$ cat src/rtl/bp_multi_if.sv
// Host-side configuration, display and CPU bus signals of the multi-channel breakpoint unit.
// The slave modport is the bp_multi side; master is the CPU/debug-host side.
interface bp_multi_if #(
  parameter int NUM_BP = 4,
  parameter int ADDR_W = 16,
  parameter int PART_W = 8
) ();
  localparam int NPART  = ADDR_W / PART_W;
  localparam int PSEL_W = (NPART  > 1) ? $clog2(NPART)  : 1;
  localparam int CSEL_W = (NUM_BP > 1) ? $clog2(NUM_BP) : 1;

  logic [PART_W-1:0] bp_addr_part_in;
  logic [PSEL_W-1:0] bp_part_sel;
  logic [CSEL_W-1:0] bp_chan_sel;
  logic              bp_load;
  logic [1:0]        bp_mode_in;
  logic              bp_mode_load;
  logic [PART_W-1:0] bp_addr_disp;
  logic [ADDR_W-1:0] cpu_addr;
  logic              cpu_fetch;
  logic              mem_re;
  logic              mem_we;
  logic              bp_step;
  logic              bp_continue;
  logic              bp_halt;
  logic [CSEL_W-1:0] bp_hit_chan;
  logic              bp_hit_valid;

  modport slave (
    input  bp_addr_part_in, bp_part_sel, bp_chan_sel, bp_load,
    input  bp_mode_in, bp_mode_load,
    input  cpu_addr, cpu_fetch, mem_re, mem_we,
    input  bp_step, bp_continue,
    output bp_addr_disp, bp_halt, bp_hit_chan, bp_hit_valid
  );

  modport master (
    output bp_addr_part_in, bp_part_sel, bp_chan_sel, bp_load,
    output bp_mode_in, bp_mode_load,
    output cpu_addr, cpu_fetch, mem_re, mem_we,
    output bp_step, bp_continue,
    input  bp_addr_disp, bp_halt, bp_hit_chan, bp_hit_valid
  );
endinterface

$ cat src/rtl/bp_multi.sv
// Multi-channel address breakpoint unit: per-channel address/mode registers loaded in slices,
// a priority match, and a RUN/BREAK/STEP/SKIP controller that stalls the CPU on a hit.
module bp_multi #(
  parameter int              NUM_BP     = 4,
  parameter int              ADDR_W     = 16,
  parameter int              PART_W     = 8,
  parameter logic [ADDR_W-1:0] RESET_ADDR = ADDR_W'(16'hffff)
) (
  input logic       clock,
  input logic       reset,
  bp_multi_if.slave bus
);
  localparam int NPART  = ADDR_W / PART_W;
  localparam int CSEL_W = (NUM_BP > 1) ? $clog2(NUM_BP) : 1;
  localparam int PSEL_W = (NPART  > 1) ? $clog2(NPART)  : 1;

  typedef enum logic [1:0] {RUN, BREAK, STEP, SKIP} state_e;

  localparam logic [1:0] MODE_OFF   = 2'b00;
  localparam logic [1:0] MODE_EXEC  = 2'b01;
  localparam logic [1:0] MODE_READ  = 2'b10;
  localparam logic [1:0] MODE_WRITE = 2'b11;

  logic [ADDR_W-1:0] chan_addr [NUM_BP];
  logic [1:0]        chan_mode [NUM_BP];

  state_e            state_q, state_d;
  logic [CSEL_W-1:0] hit_chan_q, hit_chan_d;
  logic              hit_valid_q, hit_valid_d;

  logic [NUM_BP-1:0] match;
  logic              any_match;
  logic [CSEL_W-1:0] win_chan;
  logic              fetch_cyc;

  assign fetch_cyc = bus.cpu_fetch & bus.mem_re;

  // NOTE: the channel register file is reset explicitly because its reset contents
  // (RESET_ADDR, channel 0 armed for exec) are architecturally visible, unlike a plain RAM.
  always_ff @(posedge clock or negedge reset) begin
    if (!reset) begin
      for (int c = 0; c < NUM_BP; c++) begin
        chan_addr[c] <= RESET_ADDR;
        chan_mode[c] <= (c == 0) ? MODE_EXEC : MODE_OFF;
      end
    end else begin
      // Out-of-range selects simply match no channel/slice and are dropped.
      for (int c = 0; c < NUM_BP; c++) begin
        if (bus.bp_chan_sel == CSEL_W'(c)) begin
          if (bus.bp_mode_load) chan_mode[c] <= bus.bp_mode_in;
          for (int p = 0; p < NPART; p++) begin
            if (bus.bp_load && bus.bp_part_sel == PSEL_W'(p))
              chan_addr[c][p*PART_W +: PART_W] <= bus.bp_addr_part_in;
          end
        end
      end
    end
  end

  // NOTE: every always_comb output gets a default before any conditional assignment,
  // so no path leaves it unassigned and no latch is inferred.
  always_comb begin
    bus.bp_addr_disp = '0;
    for (int c = 0; c < NUM_BP; c++) begin
      for (int p = 0; p < NPART; p++) begin
        if (bus.bp_chan_sel == CSEL_W'(c) && bus.bp_part_sel == PSEL_W'(p))
          bus.bp_addr_disp = chan_addr[c][p*PART_W +: PART_W];
      end
    end
  end

  always_comb begin
    match = '0;
    for (int c = 0; c < NUM_BP; c++) begin
      if (bus.cpu_addr == chan_addr[c]) begin
        unique case (chan_mode[c])
          MODE_EXEC:  match[c] = bus.cpu_fetch & bus.mem_re;
          MODE_READ:  match[c] = bus.mem_re & ~bus.cpu_fetch;
          MODE_WRITE: match[c] = bus.mem_we;
          default:    match[c] = 1'b0;
        endcase
      end
    end
  end

  // Scan downward so the lowest-numbered matching channel is the last one written.
  always_comb begin
    win_chan = '0;
    for (int c = NUM_BP - 1; c >= 0; c--) begin
      if (match[c]) win_chan = CSEL_W'(c);
    end
  end

  assign any_match = |match;

  always_comb begin
    state_d     = state_q;
    hit_chan_d  = hit_chan_q;
    hit_valid_d = hit_valid_q;
    unique case (state_q)
      RUN: begin
        if (any_match) begin
          state_d     = BREAK;
          hit_chan_d  = win_chan;
          hit_valid_d = 1'b1;
        end
      end
      BREAK: begin
        if (bus.bp_continue)  state_d = SKIP;
        else if (bus.bp_step) state_d = STEP;
      end
      STEP: begin
        // A step break keeps the last channel but marks it as not caused by a match.
        if (fetch_cyc) begin
          state_d     = BREAK;
          hit_valid_d = 1'b0;
        end
      end
      SKIP: begin
        // The one fetch at the breakpoint address executes before matching resumes.
        if (fetch_cyc) state_d = RUN;
      end
      default: state_d = RUN;
    endcase
  end

  // NOTE: sequential state uses non-blocking assignments so all registers update
  // together from pre-edge values regardless of evaluation order.
  always_ff @(posedge clock or negedge reset) begin
    if (!reset) begin
      state_q     <= RUN;
      hit_chan_q  <= '0;
      hit_valid_q <= 1'b0;
    end else begin
      state_q     <= state_d;
      hit_chan_q  <= hit_chan_d;
      hit_valid_q <= hit_valid_d;
    end
  end

  // Decoded straight from the asynchronously reset state, so reset drops the stall at once.
  assign bus.bp_halt      = (state_q == BREAK);
  assign bus.bp_hit_chan  = hit_chan_q;
  assign bus.bp_hit_valid = hit_valid_q;

endmodule
$ cat src/flat_wrapper.sv
// flat-port wrapper written by rule: the top's interface ports become plain ports
module bp_multi_flat 
#(
  parameter int              NUM_BP     = 4,
  parameter int              ADDR_W     = 16,
  parameter int              PART_W     = 8,
  parameter logic [ADDR_W-1:0] RESET_ADDR = ADDR_W'(16'hffff)
)
  (clock, reset, bus_bp_addr_part_in, bus_bp_part_sel, bus_bp_chan_sel, bus_bp_load, bus_bp_mode_in, bus_bp_mode_load, bus_cpu_addr, bus_cpu_fetch, bus_mem_re, bus_mem_we, bus_bp_step, bus_bp_continue, bus_bp_addr_disp, bus_bp_halt, bus_bp_hit_chan, bus_bp_hit_valid);
  bp_multi_if #(.NUM_BP(NUM_BP), .ADDR_W(ADDR_W), .PART_W(PART_W)) bus_i ();
  input logic clock;
  input logic reset;
  input wire logic [$bits(bus_i.bp_addr_part_in)-1:0] bus_bp_addr_part_in;
  input wire logic [$bits(bus_i.bp_part_sel)-1:0] bus_bp_part_sel;
  input wire logic [$bits(bus_i.bp_chan_sel)-1:0] bus_bp_chan_sel;
  input wire logic [$bits(bus_i.bp_load)-1:0] bus_bp_load;
  input wire logic [$bits(bus_i.bp_mode_in)-1:0] bus_bp_mode_in;
  input wire logic [$bits(bus_i.bp_mode_load)-1:0] bus_bp_mode_load;
  input wire logic [$bits(bus_i.cpu_addr)-1:0] bus_cpu_addr;
  input wire logic [$bits(bus_i.cpu_fetch)-1:0] bus_cpu_fetch;
  input wire logic [$bits(bus_i.mem_re)-1:0] bus_mem_re;
  input wire logic [$bits(bus_i.mem_we)-1:0] bus_mem_we;
  input wire logic [$bits(bus_i.bp_step)-1:0] bus_bp_step;
  input wire logic [$bits(bus_i.bp_continue)-1:0] bus_bp_continue;
  output wire logic [$bits(bus_i.bp_addr_disp)-1:0] bus_bp_addr_disp;
  output wire logic [$bits(bus_i.bp_halt)-1:0] bus_bp_halt;
  output wire logic [$bits(bus_i.bp_hit_chan)-1:0] bus_bp_hit_chan;
  output wire logic [$bits(bus_i.bp_hit_valid)-1:0] bus_bp_hit_valid;
  assign bus_i.bp_addr_part_in = bus_bp_addr_part_in;
  assign bus_i.bp_part_sel = bus_bp_part_sel;
  assign bus_i.bp_chan_sel = bus_bp_chan_sel;
  assign bus_i.bp_load = bus_bp_load;
  assign bus_i.bp_mode_in = bus_bp_mode_in;
  assign bus_i.bp_mode_load = bus_bp_mode_load;
  assign bus_i.cpu_addr = bus_cpu_addr;
  assign bus_i.cpu_fetch = bus_cpu_fetch;
  assign bus_i.mem_re = bus_mem_re;
  assign bus_i.mem_we = bus_mem_we;
  assign bus_i.bp_step = bus_bp_step;
  assign bus_i.bp_continue = bus_bp_continue;
  assign bus_bp_addr_disp = bus_i.bp_addr_disp;
  assign bus_bp_halt = bus_i.bp_halt;
  assign bus_bp_hit_chan = bus_i.bp_hit_chan;
  assign bus_bp_hit_valid = bus_i.bp_hit_valid;
  bp_multi #(.NUM_BP(NUM_BP), .ADDR_W(ADDR_W), .PART_W(PART_W), .RESET_ADDR(RESET_ADDR)) u_core (.clock(clock), .reset(reset), .bus(bus_i));
endmodule
$ cat config.mk
export PLATFORM = asap7
export DESIGN_NAME = bp_multi_flat
export DESIGN_NICKNAME = d
export VERILOG_FILES = /design/src/rtl/bp_multi_if.sv /design/src/rtl/bp_multi.sv /design/src/flat_wrapper.sv
export SDC_FILE = /design/constraint.sdc
export NUM_CORES = 1
export LEC_CHECK = 0
export BUFFER_PORTS_ARGS = -buffer_cell BUFx2_ASAP7_75t_R
export CORE_MARGIN = 1
export CORE_UTILIZATION = 40
export CORNER = TC
export DETAILED_ROUTE_END_ITERATION = 8
export PLACE_DENSITY = 0.57
export SLEW_MARGIN = 20
export SYNTH_ARGS = -nofsm -noshare
export SYNTH_HDL_FRONTEND = slang
export SYNTH_SLANG_ARGS = --single-unit
export TNS_END_PERCENT = 5
$ cat constraint.sdc
# times in ps, capacitances in fF
create_clock -name clock -period 550 [get_ports clock]
set_clock_uncertainty 5 [all_clocks]
set_input_delay 110 -clock clock [delete_from_list [all_inputs] [get_ports clock]]
set_output_delay 110 -clock clock [all_outputs]
set_load 5 [all_outputs]
==> results of run 1 <==
==> registers in the layout (all words and copies together), names as in the netlist <==
signal	flops
u_core.bus.bp_hit_valid	1
u_core.chan_addr	64
u_core.chan_mode	8
u_core.bus.bp_hit_chan	2
u_core.state_q	2
==> cell families (layout without fill, tap and decap cells) <==
group | Yosys count | after routing | share of synthesized area (%)
compound gates | 129 | 129 | 20.5
flops | 77 | 77 | 43.0
simple gates | 145 | 145 | 19.7
buf+inv | 38 | 87 | 3.27
xor+xnor | 56 | 56 | 13.5
other cells | 1 | 77 | 0.0644
==> metal layers <==
| layer | vias up | wire [µm] | GRT usage, % |
|---|---|---|---|
| M7 | - | 0 | 0 |
| M6 | 0 | 0 | 0 |
| M5 | 0 | 62 | 3.04 |
| M4 | 59 | 130 | 2.04 |
| M3 | 288 | 822 | 18.1 |
| M2 | 2846 | 686 | 22.4 |
| M1 | 1702 | - | - |
==> worst max-delay path, cell delays in order <==
cell and delay, ps:
BUFx2_ASAP7_75t_R 23, INVx1_ASAP7_75t_R 23, OR3x1_ASAP7_75t_R 61, OA222x2_ASAP7_75t_R 52, OAI21x1_ASAP7_75t_R 11, OR3x1_ASAP7_75t_R 33, BUFx2_ASAP7_75t_R 29
==> placed cells by master, fill, tap and decap left out, drive strengths merged, types with 21 or more instances in the layout <==
| master | netlist | final |
|---|---|---|
| OR4 | 23 | 23 |
| OAI22 | 24 | 24 |
| INV | 21 | 23 |
| TIEHI | 1 | 77 |
| BUF | 17 | 64 |
| DFFASRHQN | 77 | 77 |
| AO21 | 68 | 68 |
| XNOR2 | 55 | 55 |
| OA21 | 21 | 21 |
| NOR2 | 70 | 70 |
==> where the power goes <==
| part | total (W) | internal (W) | leakage, nW | switching (W) |
|---|---|---|---|---|
| logic | 0.000185 | 0.000105 | 32.4 | 0.0000799 |
| clock network | 0.000112 | 0.0000555 | 2.24 | 0.0000565 |
| registers | 0.000243 | 0.000189 | 13.6 | 0.0000542 |
==> stage by stage <==
stage	instance area, µm²	setup WS (ps)	total power, W	hold WS [ps]
global route	78.2	85.4	0.000557	57.7
global placement	76.5	93.6	0.000428	56.1
floorplan	71.2	159	0.000386	53.0
CTS	78.2	91.7	0.000540	55.6
finish	78.2	89.0	0.000540	55.5
detailed placement	76.5	91.2	0.000430	56.4
==> path summary, 6_finish.rpt <==
| path | to | slack, ps |
|---|---|---|
| min | u_core.bus.bp_hit_valid$_DFFE_PN0P_ | 55 |
| max in group asynchronous | u_core.chan_addr[59]$_DFFE_PN1P_ | 343 |
| max | bus_bp_addr_disp[5] | 89 |
| max reg2reg | u_core.bus.bp_hit_valid$_DFFE_PN0P_ | 210 |
| min in group asynchronous | u_core.chan_addr[39]$_DFFE_PN1P_ | 81 |
| min reg2reg | u_core.bus.bp_hit_valid$_DFFE_PN0P_ | 55 |
==> cell type report <==
class | instances | area [µm²]
fillers | 877 | 86.2
clock inverters | 2 | 0.160
clock buffers | 13 | 1.60
inverters | 21 | 0.919
flip-flops and latches | 77 | 29.2
tie cells | 77 | 3.37
repair buffers | 51 | 3.82
multi-input cells | 330 | 36.4
well taps | 94 | 2.74
==> run metrics, run 1 <==
outcome=finished, final reports clean; post-synth cell types=30; die outline width=around 15 µm; # Max-Cap Violations=0; r2r startpoint=u_core.chan_addr[28]$_DFFE_PN1P_; type of the most critical hold path=reg -> reg; sequential cell area fraction in the yosys report=43.0%; number of DRC markers after the initial detailed-route iteration=125; Mean Syn Cell Area=roughly 0.15 µm²; hold buffers post-CTS=0; leading post-synthesis cells by cell area=DFFASRHQNx1_ASAP7_75t_R (43%), XNOR2x2_ASAP7_75t_R (10%), NOR2x1_ASAP7_75t_R (9.0%), AO21x1_ASAP7_75t_R (8.8%), OAI22x1_ASAP7_75t_R (5.2%); std cell rows=47; clock root buffer=BUFx4_ASAP7_75t_R; remaining max-slew budget at the tightest pin=33.2%; Area Overhead vs Synth=15.3%; pin count of the biggest net entering global routing=45; number of antenna-violating nets in the routed design=0; half-perimeter wire length after placement=1290 µm; CP Max Fanout=9; Worst Path Class, Setup=in -> out; total vias in the final route=4895; GRT Resource Usage Total=approximately 9.3%; startpoint kind of the worst setup timing path=primary input; antenna diode count=0; category of the worst setup path capture point=output port; Async SR Flop Fraction=100%; power density over the cells=6910 nW/µm²; total die area=226 µm²; area share of the leading cell type in the synthesized netlist=43.0%; global placement routability congestion=~0.61; Static Leak=approximately 48 nW; Clk pin slew, worst setup/hold paths=24 ps; core outline area=164 µm²; CTS buffer count=9; DRC Markers=0; core utilization of the finished layout=47.6%; routed wire length=around 1700 µm; clock network latency to the later pin of the worst-skew pair=64 ps; via count normalized by instance count=7.36; CTS HTree Levels=3; total congestion overflow after global routing=0; die extent in y=15.0 µm; length in cells of the worst reg-to-reg path=7; share of layout cells above drive strength 1=27.0%; # nets final=around 610; worst hold start=u_core.bus.bp_hit_valid$_DFFE_PN0P_; number of max-slew violations in the final report=0; final setup vio count=0; post-synthesis instance area=67.9 µm²; instance count after placement with tap cells included=650; number of detailed-route iterations in the first pass=3; fraction of the cycle the final worst path needs=83.8%; top_reg_cell synth=DFFASRHQNx1_ASAP7_75t_R; fmax=2170 MHz; Hold Path Stages=1; synthesized instance count=446; routed len/inst=around 2.6 µm; wire length of the first global-routing pass=between 2000 and 3000 µm; top cell type by total area after synthesis=DFFASRHQNx1_ASAP7_75t_R; setup TNS=0 ps; warnings from Yosys=1; CTS tree=built; worst-case vdd ir drop=1610 µV; Worst Path Required=435 ps; data arrival time of the critical path=around 350 ps; number of clock sinks seen by CTS=77; post-layout instance count excluding filler cells=roughly 670; initial core utilization=41.3%; Commonest cells post-synth=DFFASRHQNx1_ASAP7_75t_R (77), NOR2x1_ASAP7_75t_R (70), AO21x1_ASAP7_75t_R (68); slew at the pin closest to its max-slew limit=214 ps; Final Critical Period=461 ps; number of global-route vias before repair=4376; IO buf count=49; post-cts resize count=0; number of register bits inferred by synthesis=77; number of top-level pins=50; final hold violations=0; Worst Setup SP=bus_bp_chan_sel[0]; setup bufs post-CTS=0; most common cell in the synthesized netlist=DFFASRHQNx1_ASAP7_75t_R; unrepaired setup endpoints after global routing=false; worst-case clock buffer depth=2
(Power assumes the default switching activity.)
==> run 2: changes to the inputs <==
--- a/config.mk
+++ b/config.mk
@@ -10,7 +10,7 @@
 export CORE_UTILIZATION = 40
 export CORNER = TC
 export DETAILED_ROUTE_END_ITERATION = 8
-export PLACE_DENSITY = 0.57
+export PLACE_DENSITY = 0.6
 export SLEW_MARGIN = 20
 export SYNTH_ARGS = -nofsm -noshare
 export SYNTH_HDL_FRONTEND = slang
==> constraint.sdc (replaced) <==
# times in ps, capacitances in fF
create_clock -name clock -period 380 [get_ports clock]
set_clock_uncertainty 5 [all_clocks]
set_input_delay 76 -clock clock [delete_from_list [all_inputs] [get_ports clock]]
set_output_delay 76 -clock clock [all_outputs]
set_load 5 [all_outputs]
==> run metrics, run 2 (synthesis gave the netlist of run 1 again) <==
antenna diode count=0 (unchanged); M3 routing resource usage after global routing=17.6% (-0.46 points); final hold violations=0 (unchanged); slowest library cell on the worst path=OR4x1_ASAP7_75t_R; routed len/inst=2.43 µm (-5.1%); Static Leak=51.5 nW (+6.7%); slew at the pin closest to its max-slew limit=88.6 ps (-125 ps); number of clock sinks seen by CTS=77 (unchanged); total congestion overflow after global routing=0 (unchanged); pin count of the biggest net entering global routing=43 (-4.4%); M2 track demand over resource in global routing=21.8% (-0.63 points); setup TNS=0 ps (unchanged); remaining max-slew budget at the tightest pin=72.3% (+39 points); power density over the cells=9680 nW/µm² (+40%); cell occurring most often along the worst timing path=BUFx2_ASAP7_75t_R; CTS buffer count=9 (unchanged); CTS tree=built; # nets final=624 (+3.1%); most frequent cells in the layout=DFFASRHQNx1_ASAP7_75t_R (77), TIEHIx1_ASAP7_75t_R (77), NOR2x1_ASAP7_75t_R (70); GRT Resource Usage Total=9.17% (-0.12 points); total vias in the final route=4895 (unchanged); half-perimeter wire length after placement=1330 µm (+3.0%); die outline width=15.0 µm (unchanged); Clk pin slew, worst setup/hold paths=23 ps (about the same); via count normalized by instance count=7.15 (-2.9%); most crowded layer after global routing=M2; number of detailed-route iterations in the first pass=4 (+1); CP Max Fanout=7 (-2); biggest regs=u_core.chan_addr: 64 flops, u_core.chan_mode: 8 flops; routing usage on M4=2.02% (-0.017 points); post-cts resize count=0 (unchanged); final setup vio count=0 (unchanged); DRC Markers=0 (unchanged); IO buf count=49 (unchanged); clock network latency to the later pin of the worst-skew pair=65 ps (about the same); wire length of the first global-routing pass=2540 µm (-0.74%); data arrival time of the critical path=286 ps (-60 ps); global placement routability congestion=0.607 (-0.23%); number of antenna-violating nets in the routed design=0 (unchanged); share of layout cells above drive strength 1=29.4% (+2.5 points); total die area=226 µm² (unchanged); flip-flop count of the largest register, all copies and words added=64 (unchanged); Hold Slack=5.71 ps (-49.7 ps); CTS HTree Levels=3 (unchanged); cell type group with the largest total delay on the critical path=buffers and inverters; die extent in y=15.0 µm (unchanged); core outline area=164 µm² (unchanged); Worst Path Required=299 ps (-136 ps); number of top-level pins=50 (unchanged); fmax=2730 MHz; wire length on M3=793 µm (-3.5%); category of the worst setup path capture point=output port; fraction of the cycle the final worst path needs=a little over nine tenths; max incr delay on CP=44 ps (-16 ps); filler cell count=883 (+0.68%); # Max-Cap Violations=0 (unchanged); Worst Path Class, Setup=in -> out; worst-case vdd ir drop=1960 µV (+22%); Most flops, register=u_core.chan_addr; total routed wire length on the M2 layer=669 µm (-2.5%); Crit path buffers/inverters=4 (+1); hold buffers post-CTS=0 (unchanged); clock root buffer=BUFx4_ASAP7_75t_R; setup bufs post-CTS=0 (unchanged); initial core utilization=41.3% (unchanged); Total Power=0.000774 W (+43%); outcome=finished, final reports clean; routed wire length=1660 µm (-2.2%); WL M4=120 µm (-7.7%); number of global-route vias before repair=4422 (+1.1%); Area Overhead vs Synth=17.8%; startpoint kind of the worst setup timing path=primary input; unrepaired setup endpoints after global routing=false; number of DRC markers after the initial detailed-route iteration=182 (+46%); type of the most critical hold path=in -> async; Final Critical Period=367 ps; worst-case clock buffer depth=2 (unchanged); CP Cell Sequence=BUFx2 > INVx1 > OR3x1 > BUFx3 > OAI22x1 > OR4x1 > BUFx2; std cell rows=47 (unchanged); number of max-slew violations in the final report=0 (unchanged)
==> run 2: changes by cell type in the layout (fill, tap and decap cells not counted), sizes merged <==
| cell | change |
|---|---|
| BUF | +17 |
| INV | +3 |
==> run 2: metrics by stage <==
step / cell area (µm²) / worst slack [ps] / std cells / util, %
after floorplan: 71.2 / 57.0 / 522 / -
after global placement: 78.4 / 20.1 / 669 / 47.6
after detailed placement: 78.4 / 18.4 / 669 / 47.6
after CTS: 79.9 / 18.1 / 685 / 48.6
after global routing: 79.9 / 8.78 / 685 / 48.6
final: 79.9 / 13.0 / 685 / 48.6
==> run 2: power breakdown <==
part	internal, W	switching (W)	total, W
logic	0.000158	0.000118	0.000276
registers	0.000273	0.0000779	0.000351
clock network	0.0000601	0.0000863	0.000146
==> run 2: path summary, 6_finish.rpt <==
check | start | end | slack (ps) | depth (start not counted)
min reg2reg | u_core.bus.bp_hit_valid$_DFFE_PN0P_ | u_core.bus.bp_hit_valid$_DFFE_PN0P_ | 55 | 1
max reg2reg | u_core.chan_addr[10]$_DFFE_PN1P_ | u_core.bus.bp_hit_valid$_DFFE_PN0P_ | 44 | 7
max in group asynchronous | reset | u_core.chan_addr[31]$_DFFE_PN1P_ | 240 | 2
max | bus_bp_chan_sel[0] | bus_bp_addr_disp[2] | 13 | 7
min | reset | u_core.chan_mode[0]$_DFFE_PN0P_ | 6 | 1
min in group clock | bus_bp_mode_in[0] | u_core.chan_mode[6]$_DFFE_PN1P_ | 30 | 2
==> run 2: layout make-up <==
class,instances,area [µm²],share of cell area (%)
inverters,21,0.919,1.15
flip-flops and latches,77,29.2,36.5
well taps,94,2.74,3.43
clock inverters,5,0.423,0.529
tie cells,77,3.37,4.21
repair buffers,70,5.72,7.15
multi-input cells,330,36.4,45.6
clock buffers,11,1.17,1.46
==> run 2: routing by layer <==
layer / vias up / part of all wire, %
M7: - / 0
M6: 0 / 0
M5: 0 / 4.8
M4: 76 / 7.2
M3: 331 / 48
M2: 2745 / 40
M1: 1743 / -
==> run 3: changes to the inputs <==
--- a/config.mk
+++ b/config.mk
@@ -10,7 +10,7 @@
 export CORE_UTILIZATION = 40
 export CORNER = TC
 export DETAILED_ROUTE_END_ITERATION = 8
-export PLACE_DENSITY = 0.6
+export PLACE_DENSITY = 0.59
 export SLEW_MARGIN = 20
 export SYNTH_ARGS = -nofsm -noshare
 export SYNTH_HDL_FRONTEND = slang
==> run metrics, run 3 (synthesis gave the netlist of run 1 again) <==
GRT Resource Usage Total=9.19% (+0.017 points); Worst Path Class, Setup=in -> out; data arrival time of the critical path=286 ps (about the same); number of detailed-route iterations in the first pass=4 (unchanged); combined area of the multi-input logic cells=36.4 µm² (unchanged); worst-case vdd ir drop=1930 µV (-1.8%); CTS tree=built; CTS HTree Levels=3 (unchanged); initial core utilization=41.3% (unchanged); Clk pin slew, worst setup/hold paths=21 ps (-2 ps); antenna diode count=0 (unchanged); die outline width=15.0 µm (unchanged); CP Cell Sequence=BUFx2 > INVx1 > OR3x1 > BUFx3 > OAI22x1 > OR4x1 > BUFx2; Hold Slack=15.1 ps (+9.38 ps); CTS buffer count=9 (unchanged); number of antenna-violating nets in the routed design=0 (unchanged); category of the worst setup path capture point=output port; setup TNS=0 ps (unchanged); instance count after placement with tap cells included=670 (+0.15%); global placement routability congestion=0.607 (about the same); type of the most critical hold path=in -> async; final hold violations=0 (unchanged); IO buf count=49 (unchanged); remaining max-slew budget at the tightest pin=43.4% (-29 points); timing endpoint of the critical path=bus_bp_addr_disp[2]; total congestion overflow after global routing=0 (unchanged); worst-case clock buffer depth=2 (unchanged); outcome=finished, final reports clean; wire length of the first global-routing pass=2520 µm (-0.79%); Crit path buffers/inverters=4 (unchanged); cell occurring most often along the worst timing path=BUFx2_ASAP7_75t_R; share of layout cells above drive strength 1=29.3% (-0.12 points); Logic pwr share=35.7% (about the same); number of top-level pins=50 (unchanged); core outline area=164 µm² (unchanged); startpoint kind of the worst setup timing path=primary input; fraction of the cycle the final worst path needs=96.7% (+0.13 points); power density over the cells=9700 nW/µm² (+0.28%); clock network latency to the later pin of the worst-skew pair=66 ps (about the same); die extent in y=15.0 µm (unchanged); post-cts resize count=0 (unchanged); most frequent cells in the layout=DFFASRHQNx1_ASAP7_75t_R (77), TIEHIx1_ASAP7_75t_R (77), NOR2x1_ASAP7_75t_R (70); Switching Power=0.000279 W (-1.2%); number of DRC markers after the initial detailed-route iteration=110 (-40%); Switching Share=36.0% (-0.57 points); Static Leak=51.6 nW (+0.24%); slew at the pin closest to its max-slew limit=181 ps (+92.6 ps); std cell rows=47 (unchanged); DRC Markers=0 (unchanged); filler cell count=868 (-1.7%); biggest regs=u_core.chan_addr: 64 flops, u_core.chan_mode: 8 flops; cell type group with the largest total delay on the critical path=buffers and inverters; number of global-route vias before repair=4407 (-0.34%); pin count of the biggest net entering global routing=39 (-9.3%); # Max-Cap Violations=0 (unchanged); length in cells of the worst reg-to-reg path=7 (unchanged); minimum setup slack after placement=13.8 ps (-4.55 ps); fmax=2720 MHz (-0.14%); routed wire length=1690 µm (+1.6%); post-layout instance count excluding filler cells=684 (-0.15%); P_int=0.000497 W (+1.2%); Worst Path Required=299 ps (about the same); slowest library cell on the worst path=OR4x1_ASAP7_75t_R; setup bufs post-CTS=0 (unchanged); number of clock sinks seen by CTS=77 (unchanged); half-perimeter wire length after placement=1320 µm (-0.44%); final worst-path setup slack=12.5 ps (-0.500 ps); Clk pwr share=19.1% (+0.2 points); unrepaired setup endpoints after global routing=false; setup slack of the worst register-to-register path=42 ps (-2 ps); # nets final=625 (+0.16%); Register Area=29.2 µm² (unchanged); routed len/inst=2.47 µm (+1.8%); total vias in the final route=4960 (+1.3%); number of stages on the worst setup path=7 (unchanged); total die area=226 µm² (unchanged); flip-flop count of the largest register, all copies and words added=64 (unchanged); final setup vio count=0 (unchanged); r2r startpoint=u_core.chan_addr[26]$_DFFE_PN1P_; via count normalized by instance count=7.25 (+1.5%); Worst Setup SP=bus_bp_chan_sel[1]; Final Critical Period=367 ps (+0.500 ps); proportion of power drawn by flip-flops and latches=45.2% (-0.2 points); clock root buffer=BUFx4_ASAP7_75t_R; max incr delay on CP=45 ps (about the same); number of max-slew violations in the final report=0 (unchanged); CP Max Fanout=7 (unchanged); endpoint of the lowest-slack register-to-register path=u_core.bus.bp_hit_valid$_DFFE_PN0P_; Area Overhead vs Synth=17.9% (about the same); Most flops, register=u_core.chan_addr; Total Power=0.000776 W (+0.34%); hold buffers post-CTS=0 (unchanged)
run 3: cell count changes in the layout (fill, tap and decap cells not counted):
cell	before	now
INVx3_ASAP7_75t_R	2	1
BUFx10_ASAP7_75t_R	0	2
BUFx3_ASAP7_75t_R	17	19
INVx5_ASAP7_75t_R	1	0
BUFx2_ASAP7_75t_R	49	48
BUFx6f_ASAP7_75t_R	5	3
run 3: worst min-delay path by stage:
| stage | startpoint | to | slack, ps |
|---|---|---|---|
| after floorplan | reset | u_core.chan_addr[0]$_DFFE_PN1P_ | 44 |
| after global placement | u_core.bus.bp_hit_valid$_DFFE_PN0P_ | u_core.bus.bp_hit_valid$_DFFE_PN0P_ | 56 |
| after detailed placement | u_core.bus.bp_hit_valid$_DFFE_PN0P_ | u_core.bus.bp_hit_valid$_DFFE_PN0P_ | 57 |
| after CTS | reset | u_core.chan_mode[7]$_DFFE_PN0P_ | 14 |
| after global routing | reset | u_core.chan_mode[7]$_DFFE_PN0P_ | 13 |
| final | reset | u_core.chan_mode[0]$_DFFE_PN0P_ | 15 |
run 3: layout make-up:
| class | count | area share, % |
|---|---|---|
| tie cells | 77 | 4.21 |
| repair buffers | 71 | 7.25 |
| well taps | 94 | 3.43 |
| clock inverters | 3 | 0.310 |
| inverters | 21 | 1.15 |
| flip-flops and latches | 77 | 36.5 |
| multi-input cells | 330 | 45.5 |
| clock buffers | 11 | 1.62 |
run 3: power groups by stage:
| stage | clock network, W | registers (W) | logic (W) |
|---|---|---|---|
| 4_1_cts | 0.000150 | 0.000349 | 0.000276 |
| 2_1_floorplan | 0 | 0.000341 | 0.000218 |
| 3_3_place_gp | 0 | 0.000356 | 0.000273 |
| 6_report | 0.000149 | 0.000351 | 0.000277 |
| 5_1_grt | 0.000157 | 0.000354 | 0.000288 |
| 3_5_place_dp | 0 | 0.000355 | 0.000275 |
run 3: metrics by stage:
step | instance area [µm²] | util [%]
2_1_floorplan | 71.2 | -
3_3_place_gp | 78.4 | 47.7
3_5_place_dp | 78.4 | 47.7
4_1_cts | 80.0 | 48.6
5_1_grt | 80.0 | 48.6
6_report | 80.0 | 48.6
run 3: routing by layer:
layer	GRT usage (%)	vias up	wire, µm
M7	0	-	0
M3	17.6	346	802
M4	2.07	73	145
M1	-	1740	-
M5	3.55	0	77
M2	22.0	2801	665
M6	0	0	0
run 3: worst register-to-register path, delay by kind of cell (launching register included):
kind            cells  stage delay, ps
flops               1              81
compound gates      2              42
simple gates        4             160
xor+xnor            1              32
